$ cat config.mk
export PLATFORM = asap7
export DESIGN_NAME = keccak_ipack
export DESIGN_NICKNAME = d
export VERILOG_FILES = /design/src/rtl/keccak_ipack.sv
export SDC_FILE = /design/constraint.sdc
export NUM_CORES = 1
export LEC_CHECK = 0
export BUFFER_PORTS_ARGS = -buffer_cell BUFx2_ASAP7_75t_R
export CAP_MARGIN = 20
export CORE_MARGIN = 1
export CORE_UTILIZATION = 55
export CORNER = WC
export DETAILED_ROUTE_END_ITERATION = 12
export PLACE_DENSITY_LB_ADDON = 0.15
export SLEW_MARGIN = 20
export SYNTH_ARGS = -nofsm -noshare
export SYNTH_HDL_FRONTEND = slang
export SYNTH_SLANG_ARGS = --single-unit
$ cat constraint.sdc
# times in ps, capacitances in fF
create_clock -name i_clk -period 640 [get_ports i_clk]
set_input_delay 32 -clock i_clk [delete_from_list [all_inputs] [get_ports i_clk]]
set_output_delay 32 -clock i_clk [all_outputs]
set_load 2 [all_outputs]
$ cat src/rtl/keccak_ipack.sv
// keccak_ipack -- byte-serial to word packer in front of a keccak core.
//
// Takes a message one byte at a time and packs it big-endian into
// BW_DATA-bit words: the first byte of each word goes in the MSB. A final
// partial word is zero-filled. There is one assembly register and one
// output register, so the next word can be assembled while the keccak side
// is still holding off the current one. The job parameters are latched at
// start for the core. The job ends when the core reports that squeezing is
// complete.
//
// Ports
//   i_clk, i_rstn         clock (rising edge), async active-low reset
//   i_start, i_abort      job request (IDLE only) / synchronous cancel
//   i_mode, i_ibytes_len, i_obytes_len   job parameters sampled at start
//   i_byte, i_byte_valid, o_byte_ready   byte-serial message input
//   o_ibytes, o_ibytes_valid, i_ibytes_ready   word stream to keccak
//   o_mode, o_ibytes_len, o_obytes_len   latched job parameters
//   i_obytes_done         keccak squeeze-complete pulse
//   o_busy, o_done, o_err job active / completion pulse / rejected start
module keccak_ipack #(
  parameter int BW_DATA  = 64,
  parameter int BW_IBLEN = 11,
  parameter int BW_OBLEN = 10
) (
  input  logic                i_clk,
  input  logic                i_rstn,
  input  logic                i_start,
  input  logic                i_abort,
  input  logic [1:0]          i_mode,
  input  logic [BW_IBLEN-1:0] i_ibytes_len,
  input  logic [BW_OBLEN-1:0] i_obytes_len,
  input  logic [7:0]          i_byte,
  input  logic                i_byte_valid,
  output logic                o_byte_ready,
  output logic [BW_DATA-1:0]  o_ibytes,
  output logic                o_ibytes_valid,
  input  logic                i_ibytes_ready,
  output logic [1:0]          o_mode,
  output logic [BW_IBLEN-1:0] o_ibytes_len,
  output logic [BW_OBLEN-1:0] o_obytes_len,
  input  logic                i_obytes_done,
  output logic                o_busy,
  output logic                o_done,
  output logic                o_err
);

  localparam int NB     = BW_DATA / 8;
  localparam int BW_IDX = $clog2(NB);

  localparam logic [1:0] S_IDLE      = 2'd0;
  localparam logic [1:0] S_FILL      = 2'd1;
  localparam logic [1:0] S_DRAIN     = 2'd2;
  localparam logic [1:0] S_WAIT_DONE = 2'd3;

  logic [1:0]          state;
  logic [BW_DATA-1:0]  asm_reg;
  logic [BW_IDX-1:0]   asm_idx;
  logic                asm_full;
  logic [BW_DATA-1:0]  out_reg;
  logic                out_valid;
  logic [BW_IBLEN-1:0] byte_cnt;
  logic [BW_IBLEN-1:0] word_cnt;

  logic                byte_xfer;
  logic                word_xfer;
  logic                word_done;
  logic                out_free;
  logic [BW_DATA-1:0]  asm_next;
  logic [BW_IBLEN-1:0] start_words;

  // The byte counter reaching 0 closes off the source, so it can never
  // underflow.
  assign o_byte_ready = (state == S_FILL) && (byte_cnt != '0) && !asm_full;
  assign byte_xfer    = i_byte_valid && o_byte_ready;
  assign word_xfer    = out_valid && i_ibytes_ready;
  // The output register can take a word if it is empty or is emptying this
  // cycle. This is what gives back-to-back words with no bubble.
  assign out_free     = !out_valid || word_xfer;

  // A word is complete on its 8th byte or on the last byte of the message.
  // Unused low bytes stay zero because asm_reg is cleared for each new word.
  assign word_done = byte_xfer &&
                     ((asm_idx == BW_IDX'(NB - 1)) || (byte_cnt == BW_IBLEN'(1)));

  assign start_words = (i_ibytes_len >> BW_IDX) +
                       BW_IBLEN'(|i_ibytes_len[BW_IDX-1:0]);

  always_comb begin
    // NOTE: every always_comb target gets a default first, so no path can
    // leave it unassigned and infer a latch.
    asm_next = asm_reg;
    asm_next = asm_reg | (BW_DATA'(i_byte) << (8 * (NB - 1 - int'(asm_idx))));
  end

  assign o_ibytes       = out_reg;
  assign o_ibytes_valid = out_valid;
  assign o_busy         = (state != S_IDLE);

  // NOTE: all state is written with non-blocking assignments, so every
  // register samples values from before the edge, whatever the statement order.
  always_ff @(posedge i_clk or negedge i_rstn) begin
    if (!i_rstn) begin
      state        <= S_IDLE;
      asm_reg      <= '0;
      asm_idx      <= '0;
      asm_full     <= 1'b0;
      out_reg      <= '0;
      out_valid    <= 1'b0;
      byte_cnt     <= '0;
      word_cnt     <= '0;
      o_mode       <= '0;
      o_ibytes_len <= '0;
      o_obytes_len <= '0;
      o_done       <= 1'b0;
      o_err        <= 1'b0;
    end else begin
      o_done <= 1'b0;
      o_err  <= 1'b0;
      if (i_abort && (state != S_IDLE)) begin
        // Cancel overrides every other action this cycle.
        state     <= S_IDLE;
        asm_reg   <= '0;
        asm_idx   <= '0;
        asm_full  <= 1'b0;
        out_reg   <= '0;
        out_valid <= 1'b0;
        byte_cnt  <= '0;
        word_cnt  <= '0;
      end else begin
        case (state)
          S_IDLE: begin
            if (i_start) begin
              if (i_ibytes_len != '0) begin
                o_mode       <= i_mode;
                o_ibytes_len <= i_ibytes_len;
                o_obytes_len <= i_obytes_len;
                byte_cnt     <= i_ibytes_len;
                word_cnt     <= start_words;
                state        <= S_FILL;
              end else begin
                o_err <= 1'b1;
              end
            end
          end
          S_FILL: begin
            if (byte_xfer && (byte_cnt == BW_IBLEN'(1))) state <= S_DRAIN;
          end
          S_DRAIN: begin
            if (word_xfer && (word_cnt == BW_IBLEN'(1))) state <= S_WAIT_DONE;
          end
          default: begin
            if (i_obytes_done) begin
              o_done <= 1'b1;
              state  <= S_IDLE;
            end
          end
        endcase

        if (byte_xfer) byte_cnt <= byte_cnt - BW_IBLEN'(1);
        if (word_xfer && (word_cnt != '0)) word_cnt <= word_cnt - BW_IBLEN'(1);

        if (word_done) begin
          asm_idx <= '0;
          if (out_free) begin
            out_reg   <= asm_next;
            out_valid <= 1'b1;
            asm_reg   <= '0;
          end else begin
            // The output is still held off, so park the word in assembly.
            asm_reg  <= asm_next;
            asm_full <= 1'b1;
          end
        end else begin
          if (byte_xfer) begin
            asm_reg <= asm_next;
            asm_idx <= asm_idx + BW_IDX'(1);
          end
          if (asm_full && out_free) begin
            out_reg   <= asm_reg;
            out_valid <= 1'b1;
            asm_reg   <= '0;
            asm_full  <= 1'b0;
          end else if (word_xfer) begin
            out_valid <= 1'b0;
          end
        end
      end
    end
  end

endmodule

# == Word-level counts from Yosys, hierarchy flattened ==
# Cells that the tools add are included.
# word_totals
in_bits,38
regBits,182
out_inout_bits,92
word_cells,116
# op_classes
reduce_logical,39
addsub,5
n_mux,45
shifts,1
n_bitwise,2
n_eq_ne,11
# op_table
operator,n
64-bit two-way mux,9
11-bit two-way mux,10
64-bit OR,1
8-bit by 32-bit << shifter with 64-bit output,1
11-bit nonzero test,3
3-bit nonzero test,8
11-bit by 1-bit == test with 1-bit output (second input constant),2
11-bit by 1-bit subtractor with 11-bit output (second input constant),2
1-bit two-way mux,16
2-bit two-way mux,6
1-bit logical AND,10
8-bit by 1-bit adder with 9-bit output,1
3-bit two-way mux,3
3-bit inequality test (second input constant),3
4-bit nonzero test,2
3-bit by 1-bit inequality test with 1-bit output (second input constant),2
2-bit one-hot mux with 3 select lines,1
2-bit AND reduction,3
3-bit AND reduction,2
3-bit OR reduction,2
5-bit AND reduction,1
5-bit nonzero test,1
4-bit AND reduction,1
3-bit by 3-bit subtractor with 4-bit output (first input constant),1
10 further kinds,12

# == Longest topological paths before layout ==
# Gate-level depths: netlist of the first run.
# depth
ltp_word,8
ltp_mapped,9
ltp_nobuf,6

# == Least setup slack after synthesis of the first run ==
# No wires, ideal clock.
# synth_path
path_type,reg-to-reg
start,reg byte_cnt[7]
end,reg out_reg[4] (netlist: o_ibytes[4])
stages_incl_launch_ff,9
t_arrival_ps,462.7
period_less_slack_ps,501.2
slack_ps,138.8
t_required_ps,601.5
path_cell_list,DFFASRHQNx1 AND5x2 AND5x2 NOR2x2 OA21x2 BUFx12f BUFx12f OR4x1 OAI21x1
# synth_between
elab_chain_len,7
word_cells_on_any_way,12
cone_classes,eq/ne: 2; mux: 2; reduce/logical: 8
# synth_rtl
element,line,text
start: declaration,61,logic [BW_IBLEN-1:0] byte_cnt;
start signal: assignment,137,byte_cnt <= i_ibytes_len;
start signal: assignment,159,if (byte_xfer) byte_cnt <= byte_cnt - BW_IBLEN'(1);
11-bit nonzero test,73,assign o_byte_ready = (state == S_FILL) && (byte_cnt != '0) && !asm_full;
1-bit logical AND (2 in series),73,
1-bit logical AND,74,assign byte_xfer = i_byte_valid && o_byte_ready;
1-bit logical AND *,82,assign word_done = byte_xfer &&
3-bit by 1-bit inequality test with 1-bit output (no source line) (tied with other cells),--,
2-bit AND reduction (no source line) or 64-bit two-way mux (tied branches),--,
end signal: assignment,165,out_reg <= asm_next;
end signal: assignment,179,out_reg <= asm_reg;
end: declaration,59,logic [BW_DATA-1:0] out_reg;
# Every way passes the cells marked *; elsewhere a longest branch is shown, timed or not.
# A chain may end at the register's enable or synchronous reset.

# == Worst setup path in the final report of the first run ==
# layout_path
start,reg state[0]
end,reg out_reg[41] (netlist: o_ibytes[41])
# layout_between
elab_chain_len,7
word_cells_on_any_way,12
cone_classes,eq/ne: 2; mux: 2; reduce/logical: 8
# layout_rtl
element,line,text
start: declaration,55,logic [1:0] state;
start signal: assignment,103,state <= S_IDLE;
start signal: assignment,121,state <= S_IDLE;
start signal: assignment,139,state <= S_FILL;
2-bit by 1-bit == test with 1-bit output,73,
1-bit logical AND (2 in series),73,
1-bit logical AND,74,
1-bit logical AND,82,
3-bit by 1-bit inequality test with 1-bit output (no source line) (tied with other cells),--,
2-bit AND reduction (no source line) or 64-bit two-way mux (tied branches),--,
# Several ways; a longest one is shown, not always the timed one.

==> results of run 1 <==
-- worst max-delay path by stage --
stage | from | to | slack, ps | depth (start not counted)
6_report | state[0] | o_ibytes[41] | 53 | 8
5_1_grt | state[0] | o_ibytes[38] | 40 | 8
4_1_cts | state[0] | o_ibytes[37] | 69 | 8
3_5_place_dp | state[0] | o_ibytes[40] | 73 | 8
3_3_place_gp | byte_cnt[7] | asm_reg[56] | 86 | 7
2_1_floorplan | byte_cnt[7] | o_ibytes[4] | 139 | 8
-- what timing repair did --
item	CTS	global route
hold endpoints to repair	162	15
hold buffers	65	6
setup endpoints to repair	0	0
-- cells by family after synthesis --
| kind of cell | count (synthesis) |
|---|---|
| XOR/XNOR | 8 |
| AO/OA/AOI/OAI | 351 |
| flip-flops | 182 |
| other | 1 |
| buffers and inverters | 252 |
| AND/OR/NAND/NOR | 221 |
-- area by class of cell --
type | count | area [sq um]
clock buffer | 22 | 3.966
sequential | 182 | 68.99
tap | 120 | 3.499
tie | 182 | 7.961
clock inverter | 10 | 1.473
fill | 1485 | 90.92
timing repair buffer | 223 | 17.51
multi-input combinational | 580 | 62.34
inverter | 172 | 7.523
-- routing by layer --
| layer | GRT usage [%] | up-vias | routed length [microns] |
|---|---|---|---|
| M1 | - | 3897 | - |
| M2 | 26.77 | 5972 | 1141 |
| M3 | 22.82 | 729 | 1572 |
| M4 | 2.826 | 86 | 322 |
| M5 | 2.385 | 2 | 69 |
| M6 | 0 | 2 | 0 |
| M7 | 0 | - | 0 |
-- synth_stat cells --
library cell / count
OAI22x1: 1
BUFx3: 6
AOI22x1: 56
DFFASRHQNx1: 182
INVx1: 172
BUFx4f: 1
OAI21x1: 13
AO221x1: 2
OR4x1: 12
BUFx2: 53
AND5x1: 3
NOR2x1: 69
NAND3x1: 3
OA31x2: 2
OR3x1: 5
AND4x1: 8
NAND2x2: 1
XOR2x2: 2
OA211x2: 61
AOI21x1: 80
BUFx6f: 13
XNOR2x2: 6
OA222x2: 2
NAND2x1: 40
AND3x1: 30
AND5x2: 2
AND2x2: 43
TIEHIx1: 1
OA21x2: 88
AND4x2: 1
BUFx12f: 7
NOR2x2: 1
AO21x1: 39
OR2x2: 3
AO32x1: 7
-- report_power, final --
group / switching, W / internal [W] / total [W]
clock: 0.000104 / 0.000107 / 0.000211
combinational: 0.000252 / 0.000225 / 0.000478
sequential: 0.0000551 / 0.000343 / 0.000399
-- stage by stage --
stage               setup slack, ps  utilization [%]  hold slack, ps  area (sq um)  cells
floorplan                     138.8                -           3.752         155.0   1196
global placement              85.83            61.29           57.53         161.9   1386
detailed placement            73.00            61.29           55.70         161.9   1386
CTS                           68.58            65.18          0.6042         172.2   1483
global route                  39.85            65.59          0.2930         173.3   1491
finish                        52.66            65.59           4.266         173.3   1491
-- critical path: stages, from the launching register on --
cell	delay, ps
DFFASRHQNx1	121
INVx1	57
AND4x1	85
NAND2x2	25
BUFx2	58
OA21x2	50
BUFx6f	48
OA211x2	70
AOI21x1	21
==> reports/metrics.csv, run 1 <==
stage;metric;value;unit
outcome;outcome;complete, no violations;
clocking;CTS sink count;182;
timing;Pins Over Slew Limit;0;
drt;final wirelength;3106;microns
drt;initial DRC count;301;
floorplanning;row count;60;
timing;total negative slack;0;ps
timing;final hold violation count;0;
layout;most frequent cells in the layout;BUFx2, DFFASRHQNx1, TIEHIx1, INVx1, OA21x2;
clocking;H-tree levels;4;
placed_design;Placer Congestion;0.5790;
worst_setup_path;worst reg2reg path depth;8;
floorplanning;die height;18.36;microns
timing;Final Skew;9.614;ps
logic_synthesis;XOR/XNOR share of the synthesized area;0.8721;%
global_routing;largest net degree at the start of global routing;92;
placed_design;Buffers on Ports;129;
logic_synthesis;Syn Area/Cell;0.1450;sq um
logic_synthesis;post-synth top area cell;DFFASRHQNx1;
floorplanning;Starting Density;55.69;%
logic_synthesis;Simple-Gate Fraction of Synth Area;13.92;%
global_routing;Global Route Usage Sum;11.16;%
power;VDD IR max;3221;uV
logic_synthesis;yosys warns;1;
power;Leakage;1670;nW
timing;actual slew at the worst max-slew pin;199.8;ps
power;Pwr Total;0.001087;W
timing;Min Clock Period, post-route;587.3;ps
timing;slew margin rel.;37.58;%
floorplanning;Die X-Extent;18.36;microns
worst_setup_path;CP startpoint kind;register;
logic_synthesis;synthesized area;147.1;sq um
logic_synthesis;compound-cell area share of the yosys netlist;27.57;%
layout;ratio of cells with drive above 1 in the final layout;34.14;%
clocking;setup bufs post-CTS;0;
clocking;Clock Tree Buf Depth;2;
worst_setup_path;Worst Path Arrival;678;ps
power;pwr dens;6275;mW/mm^2
global_routing;total gr overflow;0;
clocking;CTS tree;done;
logic_synthesis;register bit total from synthesis;182;
job;max-cap violation count;0;
timing;Final Cycle Share;91.77;%
drt;wire per inst;2.083;microns
floorplanning;Die ar.;336.9;sq um
floorplanning;Core Region;264.2;sq um
drt;Vias;10688;
clocking;CTS root buf;BUFx4;
drt;drt pass-1 iters;4;
worst_setup_path;reg2reg end;o_ibytes[41];
min_path;Hold Startpoint;i_byte[0];
logic_synthesis;Unique masters post-synth;35;
worst_setup_path;Crit Path Max Fanout;46;
logic_synthesis;Mapped Cells;1015;
layout;P&R area growth vs syn;17.77;%
worst_setup_path;flop2flop setup slack;53;ps
min_path;Min-Delay Endpoint;o_ibytes[8];
timing;Setup Viol. Count Final;0;
drt;antenna viol nets, final;0;
global_routing;vias in the first global route;9593;
clocking;Worst-path clk slew;29;ps
logic_synthesis;top cell type's share of synthesized area;46.89;%
clocking;Worst-Skew Late Latency;126;ps
drt;routed vias/inst;7.168;
worst_setup_path;CP Capture Type;register;
placed_design;placed wire-length estimate;2084;microns
logic_synthesis;sequential area share after synthesis;46.89;%
worst_setup_path;worst r2r src;state[0];
min_path;Worst Hold Class;primary input to register;
logic_synthesis;largest family of logic cells by synthesized area;compound AO/OA/AOI/OAI gates;
worst_setup_path;Setup Crit Path Kind;register to register;
logic_synthesis;adder-cell share of the synthesized area;0;%
layout;most common cell after layout, fill and taps aside;BUFx2;
layout;Final nets;1396;
global_routing;first-pass GRT wire length;4975;microns
clocking;Inserted Clock Buffers;17;
drt;DRC viols;0;
timing;unrepaired setup endpoints after global routing;false;
timing;Max Freq;1703;MHz
layout;# diodes;0;
min_path;worst hold stages;4;
worst_setup_path;Crit path required time;731;ps
floorplanning;I/O Pins;130;
logic_synthesis;main area contributors after synthesis;DFFASRHQNx1, AOI21x1, OA21x2, AOI22x1, INVx1;
Power figures use the tool's default switching activity.
==> run 2, diff against run 1 <==
CORE_UTILIZATION = 59   (was 55)
==> run 2 against run 1 <==
  * Non-clock buffer count down 12
  * Combinational power about the same
  * Sequential share of layout area up 0.39 points
  * Sequential power about the same
  * First-iteration DRC count down 8.0%
  * Core utilization up 4.1 points
  * Final area down 0.97%
  * Critical endpoint is now o_ibytes[45]
==> reports/metrics.csv, run 2 (synthesis results as in run 1) <==
stage;metric;value;unit;change
layout;Final nets;1384;;-0.86%
timing;Min Clock Period, post-route;594.3;ps;+6.934 ps
worst_setup_path;Crit Path Max Fanout;19;;-59%
power;VDD IR max;2471;uV;-23%
timing;Final Cycle Share;92.86;%;+1.1 points
worst_setup_path;Worst Path Arrival;681;ps;+3 ps
layout;post-route cell area;171.6;sq um;-0.97%
timing;Final Skew;9.906;ps;+0.2919 ps
worst_setup_path;CP cell instances;INVx1, AND4x1, NAND2x2, OA21x2, BUFx3, OA211x2, AOI21x1;;
clocking;CTS root buf;BUFx4;;
layout;ratio of cells with drive above 1 in the final layout;33.51;%;-0.63 points
clocking;Worst-Skew Late Latency;127;ps;about the same
drt;WL M4;331;microns;+2.8%
clocking;setup bufs post-CTS;0;;unchanged
floorplanning;die height;17.79;microns;-3.1%
power;Comb pwr share;43.8;%;about the same
worst_setup_path;CP startpoint kind;register;;
placed_design;Buffers on Ports;129;;unchanged
clocking;CTS tree;done;;
timing;Max Freq;1683;MHz;-1.2%
global_routing;Global Route Usage Sum;11.73;%;+0.57 points
drt;routed vias/inst;7.232;;+0.89%
placed_design;placed inst area;161.3;sq um;-0.38%
clocking;Inserted Clock Buffers;17;;unchanged
power;Net Sw Frac;37.87;%;+0.12 points
power;Leakage;1639;nW;-1.9%
drt;antenna viol nets, final;0;;unchanged
drt;wire per inst;2.079;microns;-0.18%
timing;unrepaired setup endpoints after global routing;false;;
worst_setup_path;CP Capture Type;register;;
drt;M3 WL;1551;microns;-1.3%
layout;most frequent cells in the layout;BUFx2, DFFASRHQNx1, TIEHIx1, INVx1, OA21x2;;
power;internal power;0.0006717;W;-0.49%
layout;most common cell after layout, fill and taps aside;BUFx2;;
layout;P&R area growth vs syn;16.63;%;
outcome;outcome;complete, no violations;;
power;pwr dens;6317;mW/mm^2;+0.66%
placed_design;placed wire-length estimate;2041;microns;-2.1%
clocking;H-tree levels;4;;unchanged
layout;# diodes;0;;unchanged
min_path;Worst Hold Class;primary input to register;;
clocking;CTS sink count;182;;unchanged
timing;Pins Over Slew Limit;0;;unchanged
drt;drt pass-1 iters;4;;unchanged
placed_design;Placer Congestion;0.5756;;-0.59%
floorplanning;Starting Density;59.79;%;+4.1 points
floorplanning;Die X-Extent;17.79;microns;-3.1%
floorplanning;Core Region;246.1;sq um;-6.9%
drt;final wirelength;3065;microns;-1.3%
drt;initial DRC count;277;;-8.0%
worst_setup_path;Crit path required time;727;ps;-4 ps
floorplanning;row count;58;;-3.3%
worst_setup_path;Max stage delay cell, worst path;DFFASRHQNx1;;
timing;total negative slack;0;ps;unchanged
timing;final hold violation count;0;;unchanged
worst_setup_path;kind of cell adding the most delay to the critical path;compound AO/OA/AOI/OAI gates;;
floorplanning;Die ar.;316.5;sq um;-6.1%
clocking;Worst-path clk slew;27;ps;-2 ps
clocking;Clock Tree Buf Depth;2;;unchanged
job;max-cap violation count;0;;unchanged
worst_setup_path;worst path bufs/invs;2;;-1
floorplanning;I/O Pins;130;;unchanged
drt;Vias;10660;;-0.26%
worst_setup_path;Crit path largest cell delay;120;ps;about the same
timing;slew margin rel.;28.82;%;-8.8 points
power;NetSw;0.0004105;W;about the same
timing;actual slew at the worst max-slew pin;227.8;ps;+28.02 ps
worst_setup_path;Setup Crit Path Kind;register to register;;
global_routing;total gr overflow;0;;unchanged
layout;# fillers;1325;;-11%
power;clock share of power;19.3;%;about the same
timing;Setup Viol. Count Final;0;;unchanged
power;Flop pwr share;36.8;%;about the same
global_routing;vias in the first global route;9504;;-0.93%
global_routing;first-pass GRT wire length;4933;microns;-0.84%
global_routing;largest net degree at the start of global routing;90;;-2.2%
drt;M2 WL;1111;microns;-2.6%
drt;DRC viols;0;;unchanged
[run 2: changes by cell type in the layout (fill, tap and decap cells not counted), sizes merged]
| cell | delta |
|---|---|
| BUF | -14 |
| INV | +1 |
[run 2: through the flow]
stage	cells	util [%]	power (W)	worst slack, ps	hold WS [ps]
floorplan	1196	-	0.0007781	138.8	3.752
global placement	1377	65.55	0.0008667	71.09	72.15
detailed placement	1377	65.55	0.0008726	61.93	72.53
CTS	1471	69.64	0.001085	53.51	0.05466
global route	1474	69.73	0.001123	28.79	0.4687
finish	1474	69.73	0.001084	45.72	3.220
[run 2: layout make-up]
cell class	instances	area, sq um	share of cell area (%)
clock buffer	20	3.849	2.243
sequential	182	68.99	40.21
multi-input combinational	580	62.34	36.33
tie	182	7.961	4.639
tap	116	3.383	1.971
clock inverter	11	1.531	0.8922
inverter	172	7.523	4.384
timing repair buffer	211	16.01	9.330
[run 2: routing by layer]
metal / track usage (%) / share of wire (%) / vias to the layer above
M2: 28.58 / 36 / 5919
M5: 2.148 / 2.3 / 0
M4: 3.055 / 11 / 81
M1: - / - / 3872
M6: 0 / 0 / 0
M7: 0 / 0 / -
M3: 23.88 / 51 / 788
[run 2: final timing paths]
path | startpoint | to | slack [ps] | depth (start not counted)
max | state[0] | o_ibytes[45] | 46 | 7
min | i_byte[7] | o_ibytes[15] | 3 | 4
max reg2reg | state[0] | o_ibytes[45] | 46 | 7
min reg2reg | o_ibytes[2] | o_ibytes[2] | 83 | 1
max in group asynchronous | i_rstn | byte_cnt[6] | 552 | 4
min in group asynchronous | i_rstn | asm_reg[5] | 5 | 4
[run 2: timing repair]
item                                    4_1_cts  5_1_grt
hold buffers                                 63        3
endpoints found under the setup margin        0        0
endpoints found under the hold margin       198        3
[run 2: worst min-delay path, stage by stage]
cell and delay, ps:
BUFx2 24, BUFx2 55, AOI22x1 27, AOI21x1 14
[run 2: power by group through the flow]
| stage | Clock [W] | Sequential, W | Combinational [W] |
|---|---|---|---|
| 3_3_place_gp | 0 | 0.000403 | 0.000464 |
| 4_1_cts | 0.000210 | 0.000399 | 0.000476 |
| 3_5_place_dp | 0 | 0.000404 | 0.000469 |
| 2_1_floorplan | 0 | 0.000392 | 0.000386 |
| 5_1_grt | 0.000218 | 0.000405 | 0.000501 |
| 6_report | 0.000209 | 0.000399 | 0.000475 |
==> run 3, diff against run 2 <==
CORE_ASPECT_RATIO = 1.1   (was default)
CORE_UTILIZATION = 54   (was 59)
clock period = 525 ps   (was 640 ps; I/O delays follow)
==> run 3 against run 2 <==
  * Global-route usage decreased by 0.46 points
  * Fmax increased by 16%
  * Largest cell class unchanged
  * Highest routed layer unchanged
  * Worst setup slack got worse by 32 ps
  * Flip-flop and latch count unchanged
  * Clock skew decreased by 0.44 ps
  * Sequential share of layout area decreased by 1.1 points
  * Count of clock-buffer cells in the layout unchanged
==> reports/metrics.csv, run 3 (synthesis results as in run 1) <==
stage;metric;value;unit;change
outcome;outcome;complete, no violations;;
worst_setup_path;worst reg2reg path depth;6;;-1
timing;final worst setup slack;13.74;ps;-31.98 ps
drt;M3 WL;1621;microns;+4.5%
drt;routed vias/inst;6.931;;-4.2%
placed_design;Buffers on Ports;129;;unchanged
power;Leakage;1711;nW;+4.4%
worst_setup_path;worst r2r src;state[0];;
drt;highest metal used;M5;;
clocking;H-tree levels;4;;unchanged
placed_design;Placer Congestion;0.5711;;-0.78%
worst_setup_path;CP startpoint kind;register;;
floorplanning;row count;63;;+8.6%
global_routing;vias in the first global route;9827;;+3.4%
min_path;Min-Delay Endpoint;word_cnt[3];;
clocking;CTS sink count;182;;unchanged
worst_setup_path;Crit path largest cell delay;96;ps;-24 ps
drt;Vias;10673;;+0.12%
clocking;Worst-path clk slew;27;ps;about the same
worst_setup_path;CP Capture Type;register;;
drt;antenna viol nets, final;0;;unchanged
worst_setup_path;reg2reg end;asm_reg[44];;
drt;WL M4;317;microns;-4.2%
drt;final wirelength;3136;microns;+2.3%
timing;unrepaired setup endpoints after global routing;false;;
timing;final hold violation count;0;;unchanged
min_path;worst hold stages;5;;+1
global_routing;first-pass GRT wire length;5047;microns;+2.3%
layout;# diodes;0;;unchanged
worst_setup_path;Worst Path Arrival;601;ps;-80 ps
worst_setup_path;Crit Path Max Fanout;16;;-3
timing;actual slew at the worst max-slew pin;206.8;ps;-20.93 ps
worst_setup_path;Setup Crit Path Kind;register to register;;
clocking;Clock Tree Buf Depth;2;;unchanged
global_routing;Global Route Usage Sum;11.27;%;-0.46 points
floorplanning;die height;19.31;microns;+8.5%
timing;total negative slack;0;ps;unchanged
clocking;Worst-Skew Late Latency;127;ps;about the same
layout;# fillers;1438;;+8.5%
placed_design;pre-CTS WS;21.71;ps;-40.22 ps
global_routing;largest net degree at the start of global routing;73;;-19%
placed_design;placed wire-length estimate;2151;microns;+5.4%
min_path;Worst Hold Class;primary input to register;;
worst_setup_path;CP cell instances;INVx1, AND4x1, AO221x1, NAND2x1, OA21x2, NOR2x1;;
clocking;Inserted Clock Buffers;17;;unchanged
timing;slew margin rel.;35.36;%;+6.5 points
layout;P&R area growth vs syn;19.77;%;
worst_setup_path;Max stage delay cell, worst path;DFFASRHQNx1;;
timing;Max Freq;1956;MHz;+16%
timing;Pins Over Slew Limit;0;;unchanged
floorplanning;Die ar.;342.6;sq um;+8.2%
floorplanning;Starting Density;55.23;%;-4.6 points
drt;M2 WL;1110;microns;about the same
layout;most common cell after layout, fill and taps aside;BUFx2;;
layout;Final nets;1439;;+4.0%
timing;WHS;5.022;ps;+1.801 ps
global_routing;total gr overflow;0;;unchanged
power;VDD IR max;4289;uV;+74%
drt;DRC viols;0;;unchanged
timing;Final Skew;9.469;ps;-0.4371 ps
drt;drt pass-1 iters;3;;-1
drt;initial DRC count;257;;-7.2%
timing;Setup Viol. Count Final;0;;unchanged
floorplanning;Die X-Extent;17.74;microns;-0.30%
layout;most frequent cells in the layout;BUFx2, DFFASRHQNx1, TIEHIx1, INVx1, OA21x2;;
floorplanning;I/O Pins;130;;unchanged
floorplanning;Core Region;266.4;sq um;+8.2%
layout;ratio of cells with drive above 1 in the final layout;36.14;%;+2.6 points
job;max-cap violation count;0;;unchanged
worst_setup_path;Crit path required time;615;ps;-112 ps
power;pwr dens;7585;mW/mm^2;+20%
timing;Final Cycle Share;97.38;%;+4.5 points
clocking;CTS root buf;BUFx4;;
min_path;Hold Startpoint;i_ibytes_len[6];;
worst_setup_path;flop2flop setup slack;14;ps;-32 ps
timing;Min Clock Period, post-route;511.3;ps;-83.02 ps
clocking;CTS tree;done;;
drt;wire per inst;2.036;microns;-2.1%
## run 3: area by class of cell
type | instances | area [sq um] | area share, %
clock buffer | 20 | 3.820 | 2.168
timing repair buffer | 266 | 20.34 | 11.54
tap | 126 | 3.674 | 2.085
inverter | 172 | 7.523 | 4.269
sequential | 182 | 68.99 | 39.15
clock inverter | 12 | 1.560 | 0.8853
multi-input combinational | 580 | 62.34 | 35.38
tie | 182 | 7.961 | 4.518
## run 3: worst max-delay path by stage
stage / from / slack, ps / to
6_report: state[0] / 14 / asm_reg[44]
5_1_grt: byte_cnt[7] / 5 / o_ibytes[44]
4_1_cts: byte_cnt[8] / 15 / o_ibytes[57]
3_5_place_dp: byte_cnt[7] / 22 / o_ibytes[57]
3_3_place_gp: byte_cnt[7] / 26 / o_ibytes[49]
2_1_floorplan: byte_cnt[7] / 24 / o_ibytes[4]
## run 3: what timing repair did
| item | 4_1_cts | 5_1_grt |
|---|---|---|
| hold endpoints to repair | 186 | 5 |
| hold buffers | 85 | 4 |
| setup buffers | 0 | 0 |
| setup endpoints to repair | 0 | 9 |
## run 3: routing by layer
metal | up-vias | GRT usage, %
M7 | - | 0
M6 | 0 | 0
M5 | 0 | 2.546
M4 | 86 | 2.640
M3 | 696 | 23.67
M2 | 5908 | 26.18
M1 | 3983 | -
## run 3: metrics by stage
step,utilization [%],total power [W],cell area (sq um),std cells
CTS,66.04,0.001341,175.9,1536
detailed placement,61.65,0.001080,164.2,1419
global route,66.15,0.001389,176.2,1540
floorplan,-,0.0009482,155.0,1196
finish,66.15,0.001337,176.2,1540
global placement,61.65,0.001074,164.2,1419
## run 3: power by group
part | total (W) | internal [W] | switching, W
Sequential | 0.000479 | 0.000419 | 0.0000595
Combinational | 0.000605 | 0.000285 | 0.000318
Clock | 0.000253 | 0.000128 | 0.000125
## run 3: critical path, delay by kind of cell, from the launching register on
| kind | cells | cell delay (ps) |
|---|---|---|
| simple gates | 3 | 182 |
| buf+inv | 1 | 44 |
| compound gates | 2 | 149 |
| flops | 1 | 96 |
